===== config.mk =====
export PLATFORM = asap7
export DESIGN_NAME = cache_line_store
export DESIGN_NICKNAME = d
export VERILOG_FILES = /design/src/rtl/cache_line_store.sv
export SDC_FILE = /design/constraint.sdc
export NUM_CORES = 1
export LEC_CHECK = 0
export BUFFER_PORTS_ARGS = -buffer_cell BUFx2_ASAP7_75t_R
export CORE_AREA = 1 1 66 40.3
export CORNER = TC
export DETAILED_ROUTE_END_ITERATION = 10
export DIE_AREA = 0 0 67 41.3
export SLEW_MARGIN = 10
export SYNTH_ARGS = -nofsm -noshare
export SYNTH_HDL_FRONTEND = slang
export SYNTH_SLANG_ARGS = --single-unit

===== constraint.sdc =====
# times in ps, capacitances in fF
create_clock -name clk -period 640 [get_ports clk]
set_input_delay 128 -clock clk [delete_from_list [all_inputs] [get_ports clk]]
set_output_delay 128 -clock clk [all_outputs]
set_load 0.5 [all_outputs]

===== src/rtl/cache_line_store.sv =====
// Direct-mapped write-through cache array with a miss/store handshake to memory.
// Optional hit/miss counters are built when CACHE_STATS_EN is defined.
module cache_line_store #(
  parameter int DATA_WIDTH  = 32,
  parameter int TAG_WIDTH   = 26,
  parameter int INDEX_WIDTH = 4
) (
  input  logic                   clk,
  input  logic                   rst,
  input  logic [TAG_WIDTH-1:0]   iTag,
  input  logic [INDEX_WIDTH-1:0] iIndex,
  input  logic                   iRead,
  input  logic                   iWrite,
  input  logic [DATA_WIDTH-1:0]  iWriteData,
  input  logic                   iFlush,
  input  logic [INDEX_WIDTH-1:0] iIndexFlush,
  output logic [DATA_WIDTH-1:0]  oData,
  output logic                   oStall,
  output logic                   oMemReq,
  output logic                   oMemWe,
  output logic [31:0]            oMemAddr,
  output logic [DATA_WIDTH-1:0]  oMemWData,
  input  logic                   iMemAck,
  input  logic [DATA_WIDTH-1:0]  iMemRData,
  output logic [31:0]            oHitCount,
  output logic [31:0]            oMissCount
);
  localparam int LINES = 1 << INDEX_WIDTH;

  typedef enum logic [1:0] {S_IDLE, S_FILL, S_WRITE, S_RESP} state_t;

  state_t                  r_state;
  logic [DATA_WIDTH-1:0]   r_data [LINES];
  logic [TAG_WIDTH-1:0]    r_tag  [LINES];
  logic [LINES-1:0]        r_valid;
  logic [TAG_WIDTH-1:0]    r_reqTag;
  logic [INDEX_WIDTH-1:0]  r_reqIdx;
  logic [DATA_WIDTH-1:0]   r_fill;
  logic                    r_memReq;
  logic                    r_memWe;
  logic [31:0]             r_memAddr;
  logic [DATA_WIDTH-1:0]   r_memWData;

  logic w_hit;
  logic w_fillDone;
  logic w_stall;

  assign w_hit      = r_valid[iIndex] && (r_tag[iIndex] == iTag);
  assign w_fillDone = (r_state == S_FILL) && iMemAck;

  always_ff @(posedge clk) begin
    if (rst) begin
      r_state    <= S_IDLE;
      r_reqTag   <= '0;
      r_reqIdx   <= '0;
      r_fill     <= '0;
      r_memReq   <= 1'b0;
      r_memWe    <= 1'b0;
      r_memAddr  <= '0;
      r_memWData <= '0;
    end else begin
      unique case (r_state)
        S_IDLE: begin
          if (iWrite) begin
            r_reqTag   <= iTag;
            r_reqIdx   <= iIndex;
            r_memWData <= iWriteData;
            r_memAddr  <= {iTag, iIndex, 2'b00};
            r_memReq   <= 1'b1;
            r_memWe    <= 1'b1;
            r_state    <= S_WRITE;
          end else if (iRead && !w_hit) begin
            r_reqTag  <= iTag;
            r_reqIdx  <= iIndex;
            r_memAddr <= {iTag, iIndex, 2'b00};
            r_memReq  <= 1'b1;
            r_memWe   <= 1'b0;
            r_state   <= S_FILL;
          end
        end
        S_FILL: begin
          if (iMemAck) begin
            r_memReq <= 1'b0;
            r_fill   <= iMemRData;
            r_state  <= S_RESP;
          end
        end
        S_WRITE: begin
          if (iMemAck) begin
            r_memReq <= 1'b0;
            r_state  <= S_RESP;
          end
        end
        S_RESP:  r_state <= S_IDLE;
        default: r_state <= S_IDLE;
      endcase
    end
  end

  // Flush is applied after the fill so it wins when both hit the same line.
  always_ff @(posedge clk) begin
    if (rst) begin
      r_valid <= '0;
    end else begin
      if (w_fillDone) r_valid[r_reqIdx] <= 1'b1;
      if (iFlush)     r_valid[iIndexFlush] <= 1'b0;
    end
  end

  always_ff @(posedge clk) begin
    if (!rst) begin
      if (w_fillDone) begin
        r_data[r_reqIdx] <= iMemRData;
        r_tag[r_reqIdx]  <= r_reqTag;
      end else if (r_state == S_IDLE && iWrite && w_hit) begin
        r_data[iIndex] <= iWriteData;
      end
    end
  end

  always_comb begin
    w_stall = 1'b0;
    unique case (r_state)
      S_IDLE:          w_stall = iWrite || (iRead && !w_hit);
      S_FILL, S_WRITE: w_stall = 1'b1;
      S_RESP:          w_stall = 1'b0;
      default:         w_stall = 1'b0;
    endcase
  end

  assign oStall    = w_stall;
  assign oData     = (r_state == S_RESP) ? r_fill : r_data[iIndex];
  assign oMemReq   = r_memReq;
  assign oMemWe    = r_memWe;
  assign oMemAddr  = r_memAddr;
  assign oMemWData = r_memWData;

`ifdef CACHE_STATS_EN
  logic [31:0] r_hitCount;
  logic [31:0] r_missCount;
  logic        w_lookup;

  assign w_lookup = (r_state == S_IDLE) && iRead && !iWrite;

  always_ff @(posedge clk) begin
    if (rst) begin
      r_hitCount  <= '0;
      r_missCount <= '0;
    end else begin
      if (w_lookup && w_hit && r_hitCount != '1)
        r_hitCount <= r_hitCount + 32'd1;
      if (w_lookup && !w_hit && r_missCount != '1)
        r_missCount <= r_missCount + 32'd1;
    end
  end

  assign oHitCount  = r_hitCount;
  assign oMissCount = r_missCount;
`else
  assign oHitCount  = '0;
  assign oMissCount = '0;
`endif

endmodule


# ---- Word-level counts from Yosys, hierarchy flattened
# Memories as Yosys holds them, arrays and structs flattened.
# Index checks and enable logic that the tools add are counted.
dict set report word_totals {
  latch_bits 0
  mem_bits_rw 928
  n_memories 2
  rom_bits 0
  in_bits 104
  out_inout_bits 163
  elab_cells 81
  register_bits 146
}
dict set report classes {
  n_mul 0
  div_mod_pow 0
  n_addsub 0
  eq_ne 6
  n_bitwise 3
  reduce_logical 19
  order_cmp 5
  mux 37
  shift 0
}
# name depth width read_ports rd_clocked_by_memory_dff wr line
set mem_list {}
lappend mem_list {r_data 16 32 1 0 1 33} ;# logic [DATA_WIDTH-1:0] r_data [LINES];
lappend mem_list {r_tag 16 26 1 0 1 34} ;# logic [TAG_WIDTH-1:0] r_tag [LINES];
# cell n
set ops {}
lappend ops {{32-bit 2-to-1 mux} 4}
lappend ops {{26-bit 2-to-1 mux} 2}
lappend ops {{16-bit 2-to-1 mux} 3}
lappend ops {{32-bit OR reduction} 1}
lappend ops {{26-bit equality test} 1}
lappend ops {{16-bit bitwise AND} 1}
lappend ops {{1-bit 2-to-1 mux} 16}
lappend ops {{16-bit NOT} 1}
lappend ops {{16-bit OR} 1}
lappend ops {{4-bit by 5-bit < comparator with 1-bit output, second input constant} 3}
lappend ops {{4-bit 2-to-1 mux} 3}
lappend ops {{1-bit demux with 4-bit select} 2}
lappend ops {{4-bit by 1-bit greater-or-equal comparator with 1-bit output, second input constant} 2}
lappend ops {{2-bit AND reduction} 4}
lappend ops {{1-bit logical AND} 7}
lappend ops {{2-bit 2-to-1 mux} 3}
lappend ops {{2-bit one-hot mux with 3 select lines} 1}
lappend ops {{1-bit binary-select mux with 4-bit select} 1}
lappend ops {{2-bit equality test, second input constant} 2}
lappend ops {{2-bit nonzero test} 2}
lappend ops {{3-bit inequality test, second input constant} 1}
lappend ops {{1-bit one-hot mux with 3 select lines} 1}
lappend ops {{3-bit AND reduction} 1}
lappend ops {{2-bit by 1-bit equality test with 1-bit output, second input constant} 1}
lappend ops {{6 further kinds} 6}

# ---- Depth between registers and ports, before layout
# Gate-level depths: netlist of the first run.
dict set report depth {
  ltp_word 10
  mapped_depth 16
  mapped_depth_nobuf 10
}

# ---- Worst setup path after synthesis of the first run
# No wires, ideal clock.
dict set report synth_timing {
  path_type {in2out}
  startpoint {input iIndex[1]}
  endpoint {output oStall}
  n_path_buf 5
  arrival_ps 558.3
  t_required_ps 512.0
  path_slack_ps -46.3
  path_stages 14
  path_cell_list {BUFx6f BUFx12f AND2x2 BUFx3 AO22x1 OR3x1 AO33x2 OR5x1 OR5x1 OR3x1 AO21x1 BUFx2 BUFx3 OR2x2}
}
dict set report synth_via {
  elab_chain_cells 7
  word_cells_on_any_way 9
  cone_classes {eq/ne (1); mux (3); reduce/logical (4); memory (1)}
}
# item line
set synth_lines {}
lappend synth_lines {{start: declaration} 11} ;# input logic [INDEX_WIDTH-1:0] iIndex,
lappend synth_lines {{memory read 16 x 26 bit / 1-bit binary-select mux with 4-bit select (equally long branches)} --}
lappend synth_lines {{26-bit equality test / 1-bit 2-to-1 mux (equally long branches)} 48} ;# assign w_hit = r_valid[iIndex] && (r_tag[iIndex] == iTag);
lappend synth_lines {{1-bit logical AND *} 48}
lappend synth_lines {{1-bit logical NOT *} 124} ;# S_IDLE: w_stall = iWrite || (iRead && !w_hit);
lappend synth_lines {{1-bit logical AND *} 124}
lappend synth_lines {{1-bit logical OR *} 124}
lappend synth_lines {{1-bit one-hot mux with 3 select lines *} 123} ;# unique case (r_state)
lappend synth_lines {{end: declaration} 18} ;# output logic oStall,
# Mark *: on every way between the ends. The rest lies on a longest branch, timed or not. The select of a mux whose other input is x is not followed.

# ---- Worst setup path after layout of the first run
dict set report layout_timing {
  startpoint {input iIndex[0]}
  endpoint {output oStall}
}
# Same word-level chain as after synthesis.

==> out/results.txt, run 1 <==
Reg area -> 304 um2
commonest non-fill, non-tap cell in the layout -> DFFHQNx1
Final ANT Viol Nets -> 0
Fmax -> 1460 MHz
Residual DRC -> 0
worst min path class -> primary input to flip-flop
Largest delay share family, worst path -> compound AO/OA/AOI/OAI gates
Place WS -> -72.4 ps
RSZ-0062 raised after global routing -> yes
crit path DAT -> 559 ps
Crit Path Class -> primary input to primary output
die height -> 41.3 um
WP data required -> 512 ps
sw frac -> 0.259
M2 usage -> 0.247
number of global-route vias before repair -> 48900
synth top area cells -> DFFHQNx1, OA21x2, NAND2x1, OR3x1, OA211x2
diode count -> 0
Lkg Pwr -> 779 nW
root buf cell -> BUFx16f
Multi-input gate area -> 370 um2
I/O pin total -> 267
Yosys reg bits -> 1042
Synth top area share -> 0.401
DRT iter0 DRCs -> 1345
CTS tree -> done
Syn Area/Cell -> 0.123 um2
Max clock buf depth -> 3
worst vdd rail ir drop -> 0.00377 V
CTS clk-pin slew, worst paths -> 19 ps
Max Cap Violations -> 0
sequential share of the synthesized area -> 0.401
post-DP HPWL -> 15.0 mm
worst r2r src -> r_tag[15][19]
DR pass1 iterations -> 5
IO buf count -> 200
hold depth -> 2
Mapped Area -> 757 um2
Inst Count DP -> 6618
core area -> 0.00254 mm2
grt M4 use -> 0.0439
Clk Latency, worst-skew pair -> 104 ps
row cnt -> 145
hold worst-path end -> r_fill[17]
Final Max Tran Viols -> 0
crit path max fanout -> 46
commonest cells after routing, fill and taps aside -> DFFHQNx1, OA21x2, NAND2x1
final hold viol count -> 0
Int Pwr -> 0.00416 W
GRT Residual Overflow -> 0
skew final -> 20.0 ps
Num Clock Sinks -> 1042
Clock Power Share -> 0.303
WP buf/inv -> 3
post-synth top area cell -> DFFHQNx1
Crit. End Element -> primary output
outcome -> finished, violations left
Final Wtd Congestion -> 0.599
non-filler instance count after layout -> 6741
share of layout cells above drive strength 1 -> 0.382
hold_buf cts -> 0
nature of the critical path startpoint -> primary input
vias post-DR -> 58000
period utilisation layout -> 1.07
Die Footprint -> 0.00277 mm2
Slew headroom -> 0.104
Initial Util -> 0.298
global-route wire length before repair -> 31.4 mm
Unique masters post-synth -> 47
crit-path cells -> BUFx16f, BUFx10, OA211x2, OA33x2, AOI21x1, OA22x2, AND5x2, NAND3x1, OR3x2, AO21x2, OR2x2, BUFx3
FILL cells -> 11200
Logic pwr share -> 0.233
measured slew at the worst slew-check pin -> 287 ps
total track usage -> 0.0919
maximum number of pins on one net before global-route repair -> 120
gr busiest metal -> M2
Sequential Power Share -> 0.464
Power Density -> 6900 mW/mm2
Final min period -> 687 ps
CP peak stage delay -> 58 ps
R2R depth -> 12
slowest CP cell -> OA211x2
fraction of registers with async set/reset -> 0
Final #Nets -> 6366
DR vias/cell -> 8.60
reg2reg setup slack -> 66 ps
Ys Warns -> 1
Post-synth top flop -> DFFHQNx1
M3 Use GR -> 0.154
reg2reg end -> r_reqTag[13]
Synth Instances -> 6174
area grow syn2layout -> 7.52%
H-tree depth -> 2
Die X -> 67 um
TritonCTS buffer count -> 55
final worst setup slack -> -46.5 ps
failing checks -> setup timing
total routed wirelength -> 22.3 mm
final setup fails -> 1
post-DR wirelength/cell -> 3.30 um
Psw -> 0.00146 W
hold_sp -> iMemRData[17]
-- state kept, by name (all words and copies together), names as in the netlist, 3 cells and up --
name and flops:
r_reqTag 25, r_data 512, oMemWData 32, r_fill 32
r_reqIdx 3, r_valid 16, r_tag 416
-- area by class of cell --
cell class,instances,share of cell area
Tap cell,437,0.0157
Tie cell,66,0.00355
Clock inverter,9,0.00288
Clock buffer,90,0.0348
Inverter,769,0.0417
Multi-Input combinational cell,3736,0.454
Sequential cell,1042,0.373
Timing Repair inverter,1,0.000107
Timing Repair Buffer,591,0.0737
-- worst max path at each step --
stage,endpoint,cells past startpoint,slack [ps],from
3_5_place_dp,oStall,13,-72,iIndex[0]
4_1_cts,oStall,13,-39,iIndex[0]
3_3_place_gp,oStall,13,-75,iIndex[0]
6_report,oStall,12,-47,iIndex[0]
2_1_floorplan,oStall,15,-17,iIndex[0]
5_1_grt,oStall,12,-49,iIndex[2]
-- kinds of logic after synthesis --
family	share of synthesized area
compound gates	0.246
other cells	0.0000578
simple gates	0.238
flops	0.401
xor+xnor	0.00318
buf+inv	0.111
-- repair_timing --
item,4_1_cts,5_1_grt
setup buffers,14,2
cloned,6,2
endpoints found under the hold margin,0,0
setup endpoints to repair,22,25
gates resized for setup,62,17
pin swaps,14,9
-- power groups by stage --
stage	Sequential (W)	Combinational (W)	Clock, W
floorplan	0.00265	0.00110	0
finish	0.00260	0.00131	0.00170
global placement	0.00267	0.00127	0
global route	0.00262	0.00136	0.00176
CTS	0.00261	0.00129	0.00170
detailed placement	0.00267	0.00127	0
-- layer usage --
metal | share of wire | wire (um)
M7 | 0 | 0
M6 | 0.00036 | 8
M4 | 0.16 | 3510
M2 | 0.43 | 9490
M5 | 0.014 | 303
M3 | 0.40 | 8950
-- synth_stat cells (3+ instances only) --
cell,n
AND3x1,98
OR5x1,7
OAI21x1,20
AND4x1,44
NOR3x1,8
OA31x2,4
BUFx12f,5
INVx1,766
AOI221x1,34
AO22x1,21
OA33x2,14
AO21x2,30
AO33x2,25
OR3x1,818
BUFx6f,41
NAND2x1,822
DFFHQNx1,1042
AND5x1,5
AO21x1,74
AND2x2,107
BUFx4f,4
OR4x1,7
AO221x1,8
NOR2x1,37
XNOR2x2,14
AOI211x1,12
AOI21x1,16
OA21x2,984
AND4x2,11
BUFx2,531
OA22x2,3
OA211x2,432
BUFx3,47
AO32x1,4
OR2x2,64
-- stage by stage --
| step | setup TNS, ps | power [W] | util | area, um2 | hold slack (ps) |
|---|---|---|---|---|---|
| final | -46.5 | 0.00561 | 0.320 | 814 | 57.0 |
| after global routing | -49.0 | 0.00574 | 0.320 | 814 | 51.4 |
| after CTS | -38.6 | 0.00561 | 0.319 | 812 | 42.8 |
| after detailed placement | -14394 | 0.00395 | 0.305 | 776 | 63.9 |
| after global placement | -14482 | 0.00394 | 0.305 | 776 | 64.3 |
| after floorplan | -16.6 | 0.00375 | - | 761 | 62.9 |
(Power assumes the default switching activity.)
==> run 2, diff against run 1 <==
--- a/config.mk
+++ b/config.mk
@@ -10,6 +10,7 @@
 export CORNER = TC
 export DETAILED_ROUTE_END_ITERATION = 10
 export DIE_AREA = 0 0 67 41.3
+export PLACE_DENSITY = 0.47
 export SLEW_MARGIN = 10
 export SYNTH_ARGS = -nofsm -noshare
 export SYNTH_HDL_FRONTEND = slang
==> out/results.txt, run 2 (synthesis gave the netlist of run 1 again) <==
maximum number of pins on one net before global-route repair -> 128 (+6.7%)
total routed wirelength -> 24.4 mm (+9.4%)
Lkg Pwr -> 796 nW (+2.1%)
Crit. End Element -> primary output
DR vias/cell -> 8.60 (about the same)
Max Cap Violations -> 0 (unchanged)
Die Footprint -> 0.00277 mm2 (unchanged)
number of global-route vias before repair -> 47700 (-2.4%)
Power Density -> 7020 mW/mm2 (+1.7%)
final setup fails -> 17 (+16)
commonest non-fill, non-tap cell in the layout -> DFFHQNx1
H-tree depth -> 2 (unchanged)
R2R depth -> 15 (+3)
DR pass1 iterations -> 4 (-1)
Die X -> 67 um (unchanged)
GRT Residual Overflow -> 0 (unchanged)
power consumption -> 0.00578 W (+2.9%)
WP data required -> 512 ps (about the same)
Slew headroom -> -0.0425 (-0.147)
failing checks -> slew limit, setup timing
hold_sp -> iMemRData[24]
I/O pin total -> 267 (unchanged)
outcome -> finished, violations left
DRT iter0 DRCs -> 1204 (-10%)
Clk Latency, worst-skew pair -> 105 ps (+2 ps)
hold worst-path end -> r_fill[24]
TritonCTS buffer count -> 57 (+3.6%)
commonest cells after routing, fill and taps aside -> DFFHQNx1, OA21x2, NAND2x1
Final Wtd Congestion -> 0.574 (-4.2%)
Fmax -> 1420 MHz (-2.4%)
WL M3 -> 9.33 mm (+4.3%)
Finished Cell Area -> 823 um2 (+1.1%)
vias post-DR -> 58400 (+0.72%)
total track usage -> 0.100 (+0.00855)
hold_buf cts -> 0 (unchanged)
post-DR wirelength/cell -> 3.59 um (+8.6%)
final worst setup slack -> -63.6 ps (-17.1 ps)
skew final -> 14.9 ps (-5.04 ps)
final hold viol count -> 0 (unchanged)
WL M4 -> 2.76 mm (-21%)
setup TNS -> -652 ps (-606 ps)
die height -> 41.3 um (unchanged)
IO buf count -> 200 (unchanged)
Inst Count DP -> 6646 (+0.42%)
Final ANT Viol Nets -> 0 (unchanged)
hold depth -> 2 (unchanged)
Residual DRC -> 0 (unchanged)
worst vdd rail ir drop -> 0.00339 V (-10%)
sw frac -> 0.258 (-0.00113)
Logic pwr share -> 0.230 (-0.003)
share of layout cells above drive strength 1 -> 0.387 (+0.00518)
CTS tree -> done
crit path max fanout -> 127 (+180%)
Final min period -> 704 ps (+17.1 ps)
FILL cells -> 11500 (+2.6%)
area grow syn2layout -> 8.75%
core area -> 0.00254 mm2 (unchanged)
crit path DAT -> 576 ps (+17 ps)
root buf cell -> BUFx16f
Max clock buf depth -> 3 (unchanged)
Final #Nets -> 6411 (+0.71%)
RSZ-0062 raised after global routing -> yes
global-route wire length before repair -> 33.4 mm (+6.2%)
Initial Util -> 0.298 (unchanged)
period utilisation layout -> 1.10 (+0.0267)
reg2reg setup slack -> 48 ps (-17 ps)
Num Clock Sinks -> 1042 (unchanged)
non-filler instance count after layout -> 6791 (+0.74%)
Clock Power Share -> 0.320 (+0.017)
row cnt -> 145 (unchanged)
worst r2r src -> r_tag[13][19]
Sequential Power Share -> 0.451 (-0.013)
Final Max Tran Viols -> 22 (+22)
routed length on M2 -> 11.8 mm (+25%)
Crit Path Class -> primary input to primary output
measured slew at the worst slew-check pin -> 334 ps (+47.0 ps)
largest registers -> r_data x512, r_tag x416
CTS clk-pin slew, worst paths -> 21 ps (+2 ps)
post-DP HPWL -> 16.4 mm (+9.4%)
Psw -> 0.00149 W (+2.4%)
max reg flops -> 512 (unchanged)
worst min path class -> primary input to flip-flop
nature of the critical path startpoint -> primary input
largest register by flop count -> r_data
placed cell areas -> 782 um2 (+0.70%)
Int Pwr -> 0.00428 W (+3.0%)
diode count -> 0 (unchanged)
reg2reg end -> r_data[14][12]
## run 2: power groups by stage
stage                     sequential, W  clock (W)  combinational (W)
after floorplan                 0.00265          0            0.00110
final                           0.00260    0.00185            0.00133
after detailed placement        0.00267          0            0.00129
after global placement          0.00267          0            0.00129
after CTS                       0.00261    0.00186            0.00131
after global routing            0.00261    0.00192            0.00139
## run 2: what timing repair did
item	CTS	global route
resized for setup	49	33
gates cloned	8	4
pin swaps	13	26
setup buffers	13	14
endpoints found under the setup margin	31	33
endpoints found under the hold margin	0	0
## run 2: worst max-delay path, stage by stage
cell and delay [ps]:
BUFx10 22, BUFx6f 38, BUFx12f 34, OA211x2 88, OR3x1 38, AND3x1 22
OR3x1 40, OA21x2 25, BUFx2 21
## run 2: metrics by stage
| stage | worst slack (ps) | hold slack, ps | utilization |
|---|---|---|---|
| final | -63.6 | 54.5 | 0.324 |
| after global placement | -69.4 | 64.3 | 0.307 |
| after detailed placement | -70.3 | 63.9 | 0.307 |
| after CTS | -41.8 | 31.8 | 0.322 |
| after global routing | -47.7 | 41.8 | 0.324 |
| after floorplan | -16.6 | 62.9 | - |
## run 2: how the worst max path moves through the flow
stage,to,start,slack [ps]
final,oData[30],iIndex[1],-64
after CTS,oStall,iIndex[0],-42
after global placement,oStall,iIndex[0],-69
after global routing,oStall,iIndex[0],-48
after floorplan,oStall,iIndex[0],-17
after detailed placement,oStall,iIndex[0],-70
## run 2: layout make-up
cell class | instances | area, um2 | share of cell area
clock buffer | 94 | 31.6 | 0.0383
clock inverter | 12 | 1.97 | 0.00239
inverter | 769 | 33.8 | 0.0411
multi-input combinational | 3734 | 369 | 0.449
sequential | 1042 | 304 | 0.369
tap | 437 | 12.7 | 0.0155
tie | 66 | 2.89 | 0.00351
timing repair buffer | 637 | 66.7 | 0.0811
## run 2: metal layers
metal / global-route usage / part of all wire / up-vias
M7: 0 / 0 / -
M6: 0 / 0 / 0
M5: 0.0125 / 0.017 / 0
M4: 0.0381 / 0.11 / 278
M3: 0.160 / 0.38 / 3716
M2: 0.286 / 0.49 / 33600
M1: - / - / 20800
==> run 3, diff against run 2 <==
--- a/config.mk
+++ b/config.mk
@@ -5,12 +5,12 @@
 export SDC_FILE = /design/constraint.sdc
 export NUM_CORES = 1
 export LEC_CHECK = 0
-export BUFFER_PORTS_ARGS = -buffer_cell BUFx2_ASAP7_75t_R
 export CORE_AREA = 1 1 66 40.3
 export CORNER = TC
 export DETAILED_ROUTE_END_ITERATION = 10
 export DIE_AREA = 0 0 67 41.3
-export PLACE_DENSITY = 0.47
+export DONT_BUFFER_PORTS = 1
+export PLACE_DENSITY = 0.46
 export SLEW_MARGIN = 10
 export SYNTH_ARGS = -nofsm -noshare
 export SYNTH_HDL_FRONTEND = slang
==> out/results.txt, run 3 (synthesis gave the netlist of run 1 again) <==
power consumption -> 0.00567 W (-1.9%)
final worst setup slack -> -85.1 ps (-21.6 ps)
Num Clock Sinks -> 1042 (unchanged)
largest registers -> r_data x512, r_tag x416
hold_sp -> iTag[9]
core area -> 0.00254 mm2 (unchanged)
Slew headroom -> 0.194 (+0.237)
Inst Count DP -> 6401 (-3.7%)
hold_buf cts -> 0 (unchanged)
area grow syn2layout -> 5.83%
Lkg Pwr -> 771 nW (-3.1%)
Die X -> 67 um (unchanged)
row cnt -> 145 (unchanged)
maximum number of pins on one net before global-route repair -> 126 (-1.6%)
post-DP HPWL -> 16.0 mm (-2.1%)
TritonCTS buffer count -> 58 (+1.8%)
IO buf count -> 0 (-100%)
Final Wtd Congestion -> 0.571 (-0.64%)
Crit Path Class -> primary input to primary output
reg2reg end -> r_data[12][27]
Final min period -> 725 ps (+21.6 ps)
DRT iter0 DRCs -> 1147 (-4.7%)
I/O pin total -> 267 (unchanged)
CP peak stage delay -> 95 ps (+8 ps)
worst vdd rail ir drop -> 0.00307 V (-9.3%)
measured slew at the worst slew-check pin -> 258 ps (-75.8 ps)
global-route wire length before repair -> 33.4 mm (about the same)
final setup fails -> 18 (+1)
root buf cell -> BUFx16f
Residual DRC -> 0 (unchanged)
worst min path class -> primary input to flip-flop
DR vias/cell -> 8.78 (+2.1%)
slowest CP cell -> OA211x2
skew final -> 19.5 ps (+4.60 ps)
commonest non-fill, non-tap cell in the layout -> DFFHQNx1
vias post-DR -> 57300 (-1.9%)
post-DR wirelength/cell -> 3.79 um (+5.8%)
nature of the critical path startpoint -> primary input
setup TNS -> -242 ps (+410 ps)
hold depth -> 2 (unchanged)
WP data required -> 512 ps (about the same)
largest register by flop count -> r_data
crit path max fanout -> 75 (-41%)
number of global-route vias before repair -> 46700 (-2.2%)
Die Footprint -> 0.00277 mm2 (unchanged)
routed length on M2 -> 11.5 mm (-2.5%)
non-filler instance count after layout -> 6524 (-3.9%)
Crit path top cell by count -> OR5x1
final hold viol count -> 0 (unchanged)
Final #Nets -> 6144 (-4.2%)
Max Cap Violations -> 0 (unchanged)
CTS tree -> done
diode count -> 0 (unchanged)
period utilisation layout -> 1.13 (+0.0337)
Initial Util -> 0.298 (unchanged)
total routed wirelength -> 24.7 mm (+1.6%)
Final ANT Viol Nets -> 0 (unchanged)
Fmax -> 1380 MHz (-3.0%)
H-tree depth -> 2 (unchanged)
FILL cells -> 11500 (-0.39%)
Final Max Tran Viols -> 0 (-100%)
RSZ-0062 raised after global routing -> yes
DR pass1 iterations -> 6 (+2)
crit path DAT -> 597 ps (+22 ps)
CTS clk-pin slew, worst paths -> 17 ps (-5 ps)
die height -> 41.3 um (unchanged)
hold worst-path end -> r_reqTag[9]
outcome -> finished, violations left
R2R depth -> 13 (-2)
total track usage -> 0.101 (+0.000852)
WL M3 -> 9.63 mm (+3.3%)
worst r2r src -> r_tag[15][1]
Power Density -> 7070 mW/mm2 (+0.80%)
crit-path cells -> BUFx24, OA211x2, AO221x1, XNOR2x2, OR5x1, OR5x1, OR3x2, AO21x2, OR2x2
Max clock buf depth -> 3 (unchanged)
failing checks -> setup timing
share of layout cells above drive strength 1 -> 0.360 (-0.0267)
Clk Latency, worst-skew pair -> 110 ps (+5 ps)
Crit. End Element -> primary output
commonest cells after routing, fill and taps aside -> DFFHQNx1, OA21x2, NAND2x1
GRT Residual Overflow -> 0 (unchanged)
max reg flops -> 512 (unchanged)
WL M4 -> 3.13 mm (+13%)
reg2reg setup slack -> 81 ps (+32 ps)
==> run 3: changes by cell type in the layout (fill, tap and decap cells not counted), sizes merged <==
cell | previous run | this run
BUF | 731 | 463
CKINVDC | 3 | 4
==> run 3: worst max-delay path by stage <==
stage                         start     end  cells after the start  slack, ps
after global placement    iIndex[2]  oStall                     10        -66
final                     iIndex[3]  oStall                      9        -85
after floorplan           iIndex[0]  oStall                     15        -17
after global routing      iIndex[3]  oStall                      9        -83
after detailed placement  iIndex[2]  oStall                     11        -72
after CTS                 iIndex[2]  oStall                     10        -57
==> run 3: per-stage QoR <==
| stage | instance area, um2 | util | hold WS [ps] | setup WS [ps] |
|---|---|---|---|---|
| after floorplan | 761 | - | 62.9 | -16.6 |
| after global placement | 762 | 0.300 | 64.2 | -66.3 |
| after detailed placement | 762 | 0.300 | 64.0 | -71.9 |
| after CTS | 796 | 0.313 | 7.54 | -56.9 |
| after global routing | 801 | 0.315 | 20.3 | -82.5 |
| final | 801 | 0.315 | 29.0 | -85.1 |
==> run 3: area by class of cell <==
type | instances | area [um2] | share of cell area
Tap cell | 437 | 12.7 | 0.0159
Clock buffer | 94 | 30.3 | 0.0378
Timing Repair Buffer | 369 | 44.9 | 0.0561
Sequential cell | 1042 | 304 | 0.379
Clock inverter | 13 | 2.35 | 0.00293
Multi-Input combinational cell | 3734 | 370 | 0.462
Inverter | 769 | 34.0 | 0.0424
Tie cell | 66 | 2.89 | 0.00360
==> run 3: repair_timing <==
action / CTS / global route
setup endpoints to repair: 7 / 33
resized for setup: 10 / 62
endpoints found under the hold margin: 0 / 0
setup buffers: 3 / 4
cloned: 0 / 8
pin swaps: 9 / 25
==> run 3: metal layers <==
layer,part of all wire,vias to the layer above,GRT usage
M7,0,-,0
M6,0.000040,0,0
M2,0.47,33100,0.276
M3,0.39,3665,0.164
M1,-,20300,-
M4,0.13,268,0.0477
M5,0.018,4,0.0129
==> run 3: where the power goes <==
group	switching [W]	total [W]	internal (W)	leakage [nW]
clock network	0.000749	0.00180	0.00105	50.1
logic	0.000554	0.00126	0.000708	486
registers	0.000162	0.00260	0.00244	235
total	0.00146	0.00567	0.00420	771
==> run 3: worst max-delay path, delay by kind of cell <==
| family | cells | cell delay (ps) |
|---|---|---|
| buffers and inverters | 1 | 25 |
| AOI/OAI and AO/OA | 3 | 166 |
| xor gates and xnor gates | 1 | 30 |
| and+or+nand+nor | 4 | 169 |
